[src/rtl/mul_seq_ctrl.sv]
// Multi-cycle sequencer for the MIPS `mul` instruction in EX: radix-2 shift-add
// signed multiply over WIDTH cycles, stalling the pipeline and strobing write-back.
module mul_seq_ctrl #(
  parameter int WIDTH = 32,
  parameter int CNT_W = 6
) (
  input  logic             clk,
  input  logic             reset,
  input  logic             start,
  input  logic             flush,
  input  logic [WIDTH-1:0] src_a,
  input  logic [WIDTH-1:0] src_b,
  input  logic [4:0]       rd_in,
  output logic             stall,
  output logic             busy,
  output logic             wb_en,
  output logic [4:0]       rd_out,
  output logic [WIDTH-1:0] result_lo,
  output logic [WIDTH-1:0] result_hi
);

  localparam int PW = 2 * WIDTH;
  localparam logic [CNT_W-1:0] CNT_INIT = CNT_W'(WIDTH - 1);

  typedef enum logic [1:0] {IDLE, BUSY, DONE} state_t;

  state_t           state_q, state_d;
  logic [CNT_W-1:0] cnt_q, cnt_d;
  logic [PW-1:0]    acc_q, acc_d;
  logic [PW-1:0]    mcand_q, mcand_d;
  logic [WIDTH-1:0] mplier_q, mplier_d;
  logic             sign_q, sign_d;
  logic [4:0]       rd_q, rd_d;
  logic [4:0]       rd_out_q, rd_out_d;
  logic [WIDTH-1:0] res_lo_q, res_lo_d;
  logic [WIDTH-1:0] res_hi_q, res_hi_d;
  logic             wb_en_q, wb_en_d;

  logic [WIDTH-1:0] abs_a, abs_b;
  logic [PW-1:0]    prod;

  // Magnitudes are unsigned WIDTH bits, so the most negative operand still fits.
  assign abs_a = src_a[WIDTH-1] ? -src_a : src_a;
  assign abs_b = src_b[WIDTH-1] ? -src_b : src_b;
  assign prod  = sign_q ? -acc_q : acc_q;

  always_comb begin
    state_d  = state_q;
    cnt_d    = cnt_q;
    acc_d    = acc_q;
    mcand_d  = mcand_q;
    mplier_d = mplier_q;
    sign_d   = sign_q;
    rd_d     = rd_q;
    rd_out_d = rd_out_q;
    res_lo_d = res_lo_q;
    res_hi_d = res_hi_q;
    wb_en_d  = 1'b0;

    if (flush) begin
      state_d = IDLE;
    end else begin
      case (state_q)
        IDLE: begin
          if (start) begin
            mcand_d  = {{WIDTH{1'b0}}, abs_a};
            mplier_d = abs_b;
            sign_d   = src_a[WIDTH-1] ^ src_b[WIDTH-1];
            rd_d     = rd_in;
            cnt_d    = CNT_INIT;
            acc_d    = '0;
            state_d  = BUSY;
          end
        end
        BUSY: begin
          if (mplier_q[0]) acc_d = acc_q + mcand_q;
          mcand_d  = mcand_q << 1;
          mplier_d = mplier_q >> 1;
          if (cnt_q == '0) state_d = DONE;
          else             cnt_d   = cnt_q - 1'b1;
        end
        DONE: begin
          // start is deliberately ignored here so the finished mul cannot re-trigger.
          {res_hi_d, res_lo_d} = prod;
          rd_out_d = rd_q;
          wb_en_d  = 1'b1;
          state_d  = IDLE;
        end
        default: state_d = IDLE;
      endcase
    end
  end

  always_ff @(posedge clk) begin
    if (reset) begin
      state_q  <= IDLE;
      cnt_q    <= '0;
      acc_q    <= '0;
      mcand_q  <= '0;
      mplier_q <= '0;
      sign_q   <= 1'b0;
      rd_q     <= '0;
      rd_out_q <= '0;
      res_lo_q <= '0;
      res_hi_q <= '0;
      wb_en_q  <= 1'b0;
    end else begin
      state_q  <= state_d;
      cnt_q    <= cnt_d;
      acc_q    <= acc_d;
      mcand_q  <= mcand_d;
      mplier_q <= mplier_d;
      sign_q   <= sign_d;
      rd_q     <= rd_d;
      rd_out_q <= rd_out_d;
      res_lo_q <= res_lo_d;
      res_hi_q <= res_hi_d;
      wb_en_q  <= wb_en_d;
    end
  end

  // Stall drops in DONE so the completed mul can leave EX.
  assign stall     = ((state_q == IDLE) && start && !flush) || (state_q == BUSY);
  assign busy      = (state_q == BUSY);
  assign wb_en     = wb_en_q;
  assign rd_out    = rd_out_q;
  assign result_lo = res_lo_q;
  assign result_hi = res_hi_q;

endmodule

[config.mk]
export PLATFORM = ihp-sg13g2
export DESIGN_NAME = mul_seq_ctrl
export DESIGN_NICKNAME = d
export VERILOG_FILES = /design/src/rtl/mul_seq_ctrl.sv
export SDC_FILE = /design/constraint.sdc
export NUM_CORES = 1
export LEC_CHECK = 0
export ABC_AREA = 1
export BUFFER_PORTS_ARGS = -buffer_cell sg13g2_buf_4
export CORE_MARGIN = 30
export CORE_UTILIZATION = 30
export CTS_CLUSTER_SIZE = 7
export DETAILED_ROUTE_END_ITERATION = 7
export HOLD_SLACK_MARGIN = 0.03
export PLACE_DENSITY = 0.5
export SLEW_MARGIN = 10
export SYNTH_ARGS = -nofsm -noshare
export SYNTH_HDL_FRONTEND = slang
export SYNTH_SLANG_ARGS = --single-unit
[constraint.sdc]
create_clock -name clk -period 3.2 [get_ports clk]
set_clock_uncertainty 0.1 [all_clocks]
set_input_delay 0.32 -clock clk [delete_from_list [all_inputs] [get_ports clk]]
set_output_delay 0.32 -clock clk [all_outputs]
set_load 0.01 [all_outputs]
==> summary.md, run 1 <==
| Metric | Value |
|---|---|
| Worst slew pin tran | 0.6938 ns |
| Yosys Warn Count | 1 |
| Hold Slack | 0.1272 ns |
| Part of the total power dissipated in the clock network | 40.2% |
| Most common cell in the netlist | nand2_1 |
| Largest stage delay, worst path | 0.20 ns |
| Netlist Area Pre-Place | 30080 sq um |
| Final min period | 3.895 ns |
| Failing checks | negative setup slack |
| Outcome | finished, violations left |
| Setup crit end kind | flip-flop |
| Layout overhead on the synthesized area | 23.87% |
| Number of diodes | 0 |
| CP most frequent cell | buf_1 |
| Final period util | 121.7% |
| Simple-Gate Fraction of Synth Area | 26.42% |
| Reg2reg setup slack | -0.70 ns |
| Power Dens Cells | 221.0 nW/um^2 |
| CTS H-tree lvls | 3 |
| WS Path Type | reg2reg |
| Combinational share of power | 7.6% |
| Share of cells above drive strength 1 | just over 10% |
| Final max-slew violation count | 0 |
| Post-synthesis compound-gate area fraction | 18.98% |
| RePlAce Congestion | 0.5224 |
| Total power | a little over 8 mW |
| Capturing point of the worst reg2reg path | result_lo[9] |
| Initial antenna violation count | 0 |
| Final setup margin | -0.6952 ns |
| Avg Inst Size Synth | ~13 sq um |
| Total grt overflow | 0 |
| Total negative slack | -9.595 ns |
| Flop pwr share | between 50% and 60% |
| Top cell type's share of synthesized area | 39.74% |
| Layout Nets | 3033 |
| NetSw | 1.507 mW |
| Clock transition at path regs | around 0.030 ns |
| Initial DRC Count | 638 |
| Largest net degree at the start of global routing | 9 |
| Skew-Pair Late Insertion Delay | 0.28 ns |
| Synth Register Bits | 244 |
| Die W | 376.6 um |
| Wire per inst | between 20 and 25 um |
| Post-Route WL | ~70000 um |
| Core Rows | 83 |
| CTS tree | built |
| Endpoints failing setup | 33 |
| Hold Buf Count CTS | 0 |
| Final antenna-violating net count | 0 |
| Critical Path Fanout Max | 2 |
| Post-synthesis sequential area ratio | 39.74% |
| Synth top area cells | dfrbpq_1 40%, a21oi_1 12%, nand2_1 9.9% |
| Worst Reg-to-Reg Cells | 47 |
| Worst VDD drop | 0.008110 V |
| Mux contribution to synthesized area | 0% |
| Die area | 141900 sq um |
| Die Y | 376.6 um |
| Post-Syn Instances | 2329 |
| IO Pins | 145 |
| Switching Fraction | approximately 18% |
| Initial core utilization | around 30% |
| Drc violations | 0 |
| Leak pwr | ~4000 nW |
| Max Clk Rate | 256.7 MHz |
| Ranking of synthesized cells by instance count | 412 x nand2_1, 397 x a21oi_1, 244 x dfrbpq_1, 243 x nor2_1, 200 x inv_1 |
| Worst hold path type | in2reg |
| PortBufs | around 140 |
| Total number of vias | ~16000 |
| Critical path capture point | result_lo[9] |
| WP data required | 3.26 ns |
| Num CTS Buffers | 44 |
| Tapcells | 0 |
| Primary FF master, synth | dfrbpq_1 |
| RSZ-0062 raised after global routing | true |
| Filler instances | 6542 |
| WP data arrival | 3.95 ns |
| Via density per instance | 5.456 |
| DR pass1 iterations | 4 |
| Max cap viols | 0 |
| Post-DP HPWL | 55450 um |
| Core area | 99240 sq um |
| Yosys top cell by area | dfrbpq_1 |
| Int Pwr | 6.724 mW |
| Vias in the first global route | around 16000 |
| Post-synthesis xor/xnor area fraction | approximately 4.4% |
| Crit path launch | acc_q[0] |
| Clock root cell | buf_16 |
| Max-fanout violation count | 0 |
| DP Area | 34140 sq um |
| Count of different cell masters after synthesis | 34 |
| Slew headroom | roughly 72% |
| Critical path startpoint category | flip-flop |
| GRT Overall Usage | 6.325% |
| First-pass GRT wire length | 107600 um |
| Main combinational cell family by area after synthesis | simple AND/OR/NAND/NOR gates |
| Reg2reg start | acc_q[0] |
| CTS Sinks | between 200 and 250 |
| Final instance area | 37260 sq um |
| Fin. Hold Viols | 0 |
| Hold Path Stages | 3 |
| Clock Tree Buf Depth | 3 |
| Worst path slowest cell | dfrbpq_2 |
==> area by class of cell <==
class	count	area [sq um]	share of cell area [%]
repair buffers	516	4879	13.09
inverters	205	1201	3.224
flip-flops and latches	244	11960	32.09
clock buffers	52	2244	6.024
clock inverters	1	5.443	0.01461
tie cells	244	1771	4.753
multi-input cells	1705	15200	40.80
==> sequential cells by signal, indices dropped and copies added (netlist names) <==
| name | cells |
|---|---|
| acc_q | 64 |
| cnt_q | 6 |
| mcand_q | 64 |
| mplier_q | 32 |
| rd_out | 5 |
| rd_q | 5 |
| result_hi | 32 |
| result_lo | 32 |
| sign_q | 1 |
| state_q | 2 |
| wb_en | 1 |
==> routing by layer <==
| metal | global-route usage [%] | wire length [um] | up-vias |
|---|---|---|---|
| Metal5 | 0 | 6 | - |
| Metal4 | 0.1475 | 1238 | 2 |
| Metal3 | 11.41 | 34210 | 216 |
| Metal2 | 13.95 | 34330 | 7182 |
| Metal1 | - | - | 8787 |
==> metrics by stage <==
step,instances,worst slack (ns),util [%]
final,2967,-0.6952,37.54
after floorplan,2572,-0.07384,-
after global placement,2842,-0.4447,34.40
after CTS,2973,-0.4001,37.29
after global routing,2967,-0.9534,37.54
after detailed placement,2842,-0.4138,34.40
==> kinds of logic after synthesis <==
| kind of cell | count (synthesis) |
|---|---|
| buf+inv | 379 |
| other cells | 1 |
| flops | 244 |
| simple gates | 992 |
| compound gates | 621 |
| xor+xnor | 92 |
==> what timing repair did <==
action,in CTS,in global routing
setup endpoints to repair,37,64
gates resized for setup,14,74
pin swaps,6,41
gates cloned,0,0
setup buffers,80,25
==> power by group through the flow <==
stage                     Combinational [mW]  Clock [mW]  Sequential, mW
after floorplan                        0.379           0            4.31
after global placement                 0.578           0            4.32
after detailed placement               0.584           0            4.33
after CTS                              0.617        3.37            4.29
after global routing                   0.714        3.50            4.30
final                                  0.630        3.31            4.29
==> how the worst min path moves through the flow <==
stage,from,endpoint,slack [ns]
finish,src_a[30],mcand_q[30],0.13
global route,src_a[30],mcand_q[30],0.07
CTS,src_a[30],mcand_q[30],0.08
global placement,cnt_q[5],cnt_q[5],0.16
floorplan,cnt_q[5],cnt_q[5],0.15
detailed placement,cnt_q[5],cnt_q[5],0.17
==> worst max-delay path, delay by kind of cell, from the launching register on <==
kind | cells | cell delay [ns]
buf+inv | 39 | 2.68
compound gates | 1 | 0.08
xor+xnor | 1 | 0.13
simple gates | 6 | 0.57
flops | 1 | 0.20
==> placed cells by master, fill, tap and decap left out, types with 6 or more instances in the layout <==
master	n
nor2b_1	34
buf_16	51
nor4_1	7
a21oi_1	392
nand3b_1	10
nand3_1	101
nor2_1	220
nor3_1	53
dfrbpq_1	242
xnor2_1	71
nor2_2	38
o21ai_1	198
xor2_1	21
buf_2	11
buf_1	363
a21o_1	6
tiehi	244
nand2_2	30
nand2b_1	80
and2_1	10
inv_2	13
inv_1	187
buf_4	143
nand2_1	393
a22oi_1	15
Note: power is estimated with default switching activity, not from simulation.
==> run 2, diff against run 1 <==
--- a/config.mk
+++ b/config.mk
@@ -5,8 +5,9 @@
 export SDC_FILE = /design/constraint.sdc
 export NUM_CORES = 1
 export LEC_CHECK = 0
-export ABC_AREA = 1
 export BUFFER_PORTS_ARGS = -buffer_cell sg13g2_buf_4
+export CAP_MARGIN = 20
+export CORE_ASPECT_RATIO = 1.75
 export CORE_MARGIN = 30
 export CORE_UTILIZATION = 30
 export CTS_CLUSTER_SIZE = 7
==> summary.md, run 2 <==
| Metric | Value |
|---|---|
| Share of cells above drive strength 1 | between 7 and 8% |
| Critical path startpoint category | flip-flop |
| CTS tree | built |
| RePlAce Congestion | about 0.52 |
| Worst VDD drop | 0.004620 V |
| Setup crit end kind | flip-flop |
| Synth top area cells | dfrbpq_1 38%, nor2_1 7.7%, buf_1 6.6% |
| Largest regs | acc_q: 64 flops, mcand_q: 64 flops |
| Wire per inst | 28.77 um |
| Part of the total power dissipated in the clock network | 40.8% |
| Hold Slack | 0.1162 ns |
| Endpoints failing setup | 0 |
| Ranking of synthesized cells by instance count | 335 x nor2_1, 288 x buf_1, 270 x nand2_1, 244 x dfrbpq_1, 219 x o21ai_1 |
| Layout Nets | between 2000 and 3000 |
| Vias in the first global route | 16360 |
| Fin. Hold Viols | 0 |
| Core Rows | 113 |
| Final max-slew violation count | 0 |
| Post-DP HPWL | 66310 um |
| Yosys Warn Count | 1 |
| Post-Syn Instances | approximately 2400 |
| Critical Path Fanout Max | 7 |
| Skew-Pair Late Insertion Delay | 0.28 ns |
| CTS H-tree lvls | 3 |
| Clock root cell | buf_16 |
| Total power | roughly 8 mW |
| Clock transition at path regs | 0.02 ns |
| Number of diodes | 0 |
| Layout overhead on the synthesized area | 18.70% |
| Crit path launch | mcand_q[11] |
| Total grt overflow | 0 |
| Tapcells | 0 |
| Capturing point of the worst reg2reg path | acc_q[44] |
| WP data required | 3.25 ns |
| Int Pwr | 6.635 mW |
| Primary FF master, synth | dfrbpq_1 |
| Clock Tree Buf Depth | 3 |
| Slew headroom | between 70% and 80% |
| IO Pins | 145 |
| Core area | 105000 sq um |
| Max Clk Rate | around 330 MHz |
| Yosys top cell by area | dfrbpq_1 |
| Die area | 150100 sq um |
| Initial DRC Count | slightly below 900 |
| Worst slew pin tran | 0.6614 ns |
| Worst hold path type | in2reg |
| Count of different cell masters after synthesis | 35 |
| Drc violations | 0 |
| Hold Path Stages | 3 |
| Final min period | between 3 and 4 ns |
| WS Path Type | reg2reg |
| Post-Route WL | roughly 81000 um |
| Avg Inst Size Synth | 13.24 sq um |
| Final antenna-violating net count | 0 |
| Post-synthesis sequential area ratio | 37.62% |
| Die Y | 490.5 um |
| Initial antenna violation count | 0 |
| Most common cell in the netlist | nor2_1 |
| Reg2reg start | mcand_q[11] |
| Final period util | 94.12% |
| Routed Metal2 length | between 40000 and 50000 um |
| GRT Overall Usage | 7.025% |
| Max cap viols | 0 |
| Flop pwr share | 52.7% |
| Via density per instance | 6.015 |
| Metal3 wire length | between 30000 and 40000 um |
| First-pass GRT wire length | 121900 um |
| Top cell type's share of synthesized area | 37.62% |
| Reg2reg setup slack | ~0.19 ns |
| Num CTS Buffers | 44 |
| DR pass1 iterations | 4 |
| Synth Register Bits | 244 |
| RSZ-0062 raised after global routing | true |
| Max-fanout violation count | 0 |
| NetSw | 1.452 mW |
| PortBufs | 144 |
| Most frequent cells in the layout | 335 x nor2_1, 276 x buf_1, 270 x nand2_1 |
| Total number of vias | 16950 |
| Die W | 306.0 um |
| Worst Hold Launch | rd_in[3] |
| Combinational share of power | 6.5% |
| Netlist Area Pre-Place | 31780 sq um |
| Initial core utilization | 30.27% |
| Power Dens Cells | approximately 210 nW/um^2 |
| Metal4 wire length | 3296 um |
| Worst Reg-to-Reg Cells | 18 |
| Switching Fraction | between 15 and 20% |
| Outcome | finished clean |
| Leak pwr | approximately 4300 nW |
| WHS Endpoint | rd_q[3] |
| Most common cell after layout, fill and taps aside | nor2_1 |
| WP data arrival | 3.06 ns |
| Largest net degree at the start of global routing | 9 |
| CTS Sinks | 244 |
run 2: cell families after synthesis:
group                     count (synthesis)  share of synthesized area (%)
and+or+nand+nor                        1028                          27.27
buffers and inverters                   367                          8.354
muxes                                     2                         0.1142
AOI/OAI and AO/OA                       545                          16.85
DFF                                     244                          37.62
other                                     1                        0.02284
xor gates and xnor gates                214                          9.776
run 2: worst max-delay path by stage:
stage | to | cells after the start
final | acc_q[44] | 18
after global routing | result_hi[31] | 15
after CTS | result_hi[31] | 15
after detailed placement | result_hi[31] | 15
after global placement | mcand_q[30] | 16
after floorplan | mplier_q[30] | 21
run 2: final cells by class:
type | instances | area, sq um
clock buffer | 49 | 2223
fill | 6979 | 67250
tie | 244 | 1771
sequential | 244 | 11950
clock inverter | 1 | 5.443
multi-input combinational | 1789 | 17180
timing repair buffer | 435 | 4282
inverter | 56 | 304.8
run 2: power by group through the flow:
stage / registers, mW / clock network (mW) / logic, mW
2_1_floorplan: 4.26 / 0 / 0.350
3_3_place_gp: 4.29 / 0 / 0.521
3_5_place_dp: 4.30 / 0 / 0.525
4_1_cts: 4.26 / 3.35 / 0.526
5_1_grt: 4.27 / 3.46 / 0.596
6_report: 4.26 / 3.31 / 0.525
run 2: what timing repair did:
action | CTS | global route
endpoints found under the hold margin | 0 | 1
endpoints found under the setup margin | 0 | 7
resized for setup | 0 | 3
setup buffers | 0 | 5
hold buffers | 0 | 1
run 2: metrics by stage:
step | utilization [%] | TNS, ns | std cells | worst slack, ns | cell area (sq um)
floorplan | - | 0 | 2644 | 0.3271 | 33540
global placement | 33.74 | 0 | 2762 | 0.2038 | 35410
detailed placement | 33.74 | 0 | 2762 | 0.1402 | 35410
CTS | 35.86 | 0 | 2812 | 0.1385 | 37640
global route | 35.93 | -0.06390 | 2818 | -0.05124 | 37720
finish | 35.93 | 0 | 2818 | 0.1883 | 37720
run 2: critical path, stage by stage, from the launching register on:
cell,delay [ns]
dfrbpq_1,0.23
nor2_1,0.16
o21ai_1,0.10
a221oi_1,0.20
o21ai_1,0.08
a21o_1,0.14
a221oi_1,0.36
buf_8,0.17
buf_1,0.11
o21ai_1,0.08
buf_4,0.09
a221oi_1,0.20
a221oi_1,0.08
nor2_1,0.13
a21oi_1,0.13
o21ai_1,0.13
xor2_1,0.14
mux2_1,0.18
a21oi_1,0.07
run 2: metal layers:
layer	vias up	part of all wire, %	GRT usage [%]
Metal1	8788	-	-
Metal2	7712	57	19.24
Metal3	451	39	9.641
Metal4	0	4.1	0.1546
Metal5	-	0	0
==> run 3, diff against run 2 <==
--- a/config.mk
+++ b/config.mk
@@ -5,6 +5,7 @@
 export SDC_FILE = /design/constraint.sdc
 export NUM_CORES = 1
 export LEC_CHECK = 0
+export ABC_AREA = 1
 export BUFFER_PORTS_ARGS = -buffer_cell sg13g2_buf_4
 export CAP_MARGIN = 20
 export CORE_ASPECT_RATIO = 1.75
@@ -14,6 +15,7 @@
 export DETAILED_ROUTE_END_ITERATION = 7
 export HOLD_SLACK_MARGIN = 0.03
 export PLACE_DENSITY = 0.5
+export SKIP_CTS_REPAIR_TIMING = 1
 export SLEW_MARGIN = 10
 export SYNTH_ARGS = -nofsm -noshare
 export SYNTH_HDL_FRONTEND = slang
==> summary.md, run 3 (same netlist as run 1, synthesis figures left out) <==
| Metric | Value |
|---|---|
| Failing checks | negative setup slack |
| RSZ-0062 raised after global routing | true |
| Max layer used | Metal4 |
| CTS tree | built |
| Most frequent cells in the layout | 406 x nand2_1, 394 x a21oi_1, 306 x buf_1 |
| Critical Path Fanout Max | 5 |
| Die W | 299.4 um |
| Initial DRC Count | 710 |
| Worst VDD drop | 0.01066 V |
| Skew-Pair Late Insertion Delay | 0.27 ns |
| Final min period | 3.741 ns |
| Post-DP HPWL | 56140 um |
| Most common cell after layout, fill and taps aside | nand2_1 |
| Leak pwr | just over 4000 nW |
| Tapcells | 0 |
| Routed Metal2 length | 37650 um |
| Fin. Hold Viols | 0 |
| Vias in the first global route | about 16000 |
| Outcome | finished, violations left |
| CTS Sinks | 244 |
| Metal3 wire length | 29500 um |
| Layout overhead on the synthesized area | 22.22% |
| RePlAce Congestion | 0.5173 |
| Post-Route WL | 68660 um |
| Final period util | 116.9% |
| Max-fanout violation count | 0 |
| Largest regs | acc_q: 64 flops, mcand_q: 64 flops |
| Max Clk Rate | 267.3 MHz |
| GRT Overall Usage | 6.200% |
| Clock root cell | buf_16 |
| Initial antenna violation count | 0 |
| Clock Tree Buf Depth | 3 |
| Filler instances | 6609 |
| Die Y | 478.9 um |
| Wire per inst | 23.60 um |
| First-pass GRT wire length | 105100 um |
| Layout Nets | between 2000 and 3000 |
| Slew headroom | 72.63% |
| Largest stage delay, worst path | roughly 0.2 ns |
| WP data required | roughly 3.3 ns |
| Num CTS Buffers | 44 |
| Total negative slack | -9.343 ns |
| Total power | slightly above 8 mW |
| Largest net degree at the start of global routing | 9 |
| IO Pins | about 150 |
| Die area | 143400 sq um |
| CP most frequent cell | nor2_2 |
| Worst slew pin tran | approximately 0.69 ns |
| Power Dens Cells | 223.1 nW/um^2 |
| PortBufs | 144 |
| Total number of vias | approximately 16000 |
| Core area | 99390 sq um |
| Clock transition at path regs | approximately 0.02 ns |
| WS Path Type | reg2reg |
| Number of diodes | 0 |
| Initial core utilization | 30.26% |
| Core Rows | 110 |
| WP data arrival | 3.80 ns |
| Total grt overflow | 0 |
| Max cap viols | 0 |
| Drc violations | 0 |
| Via density per instance | 5.441 |
| Worst path slowest cell | dfrbpq_2 |
| Metal4 wire length | 1515 um |
| Endpoints failing setup | 35 |
| Worst hold path type | in2reg |
| Critical path startpoint category | flip-flop |
| DR pass1 iterations | 5 |
| Final setup margin | -0.5412 ns |
| Share of cells above drive strength 1 | 10.11% |
| Final max-slew violation count | 0 |
| Final antenna-violating net count | 0 |
| CTS H-tree lvls | 3 |
| Setup crit end kind | flip-flop |
## run 3: path summary, 6_finish.rpt
kind,startpoint,end,slack [ns],cells past startpoint
worst min-delay path,src_a[30],mcand_q[30],0.14,3
worst max register to register,acc_q[0],result_hi[31],-0.54,36
worst min register to register,cnt_q[5],cnt_q[5],0.17,2
worst max-delay path,acc_q[0],result_hi[31],-0.54,36
## run 3: layout make-up
type / instances / area [sq um] / share of cell area (%)
Multi-Input combinational cell: 1705 / 15140 / 41.19
Sequential cell: 244 / 11960 / 32.53
Timing Repair Buffer: 457 / 4436 / 12.07
Clock buffer: 53 / 2252 / 6.125
Tie cell: 244 / 1771 / 4.817
Clock inverter: 1 / 5.443 / 0.01481
Inverter: 205 / 1196 / 3.253
## run 3: through the flow
stage / instances / instance area, sq um / setup slack [ns] / hold slack, ns / util, %
floorplan: 2572 / 31850 / -0.07384 / 0.1509 / -
finish: 2909 / 36760 / -0.5412 / 0.1424 / 36.99
global placement: 2838 / 34120 / -0.5002 / 0.1633 / 34.33
detailed placement: 2838 / 34120 / -0.4747 / 0.1658 / 34.33
CTS: 2892 / 36380 / -0.4460 / 0.05871 / 36.60
global route: 2909 / 36760 / -0.8519 / 0.06053 / 36.99
## run 3: metal layers
layer   track usage (%)  vias up
Metal1                -     8693
Metal2            15.59     6890
Metal3            9.758      246
Metal4                0        0
Metal5                0        -
## run 3: power breakdown
part	switching, mW	internal [mW]	total [mW]
clock network	1.06	2.24	3.30
logic	0.380	0.229	0.609
registers	0.0455	4.25	4.29
total	1.48	6.71	8.20
## run 3: worst max-delay path: cells and delay by family, from the launching register on
family | cells | cell delay [ns]
simple gates | 33 | 3.16
flops | 1 | 0.20
buf+inv | 3 | 0.19
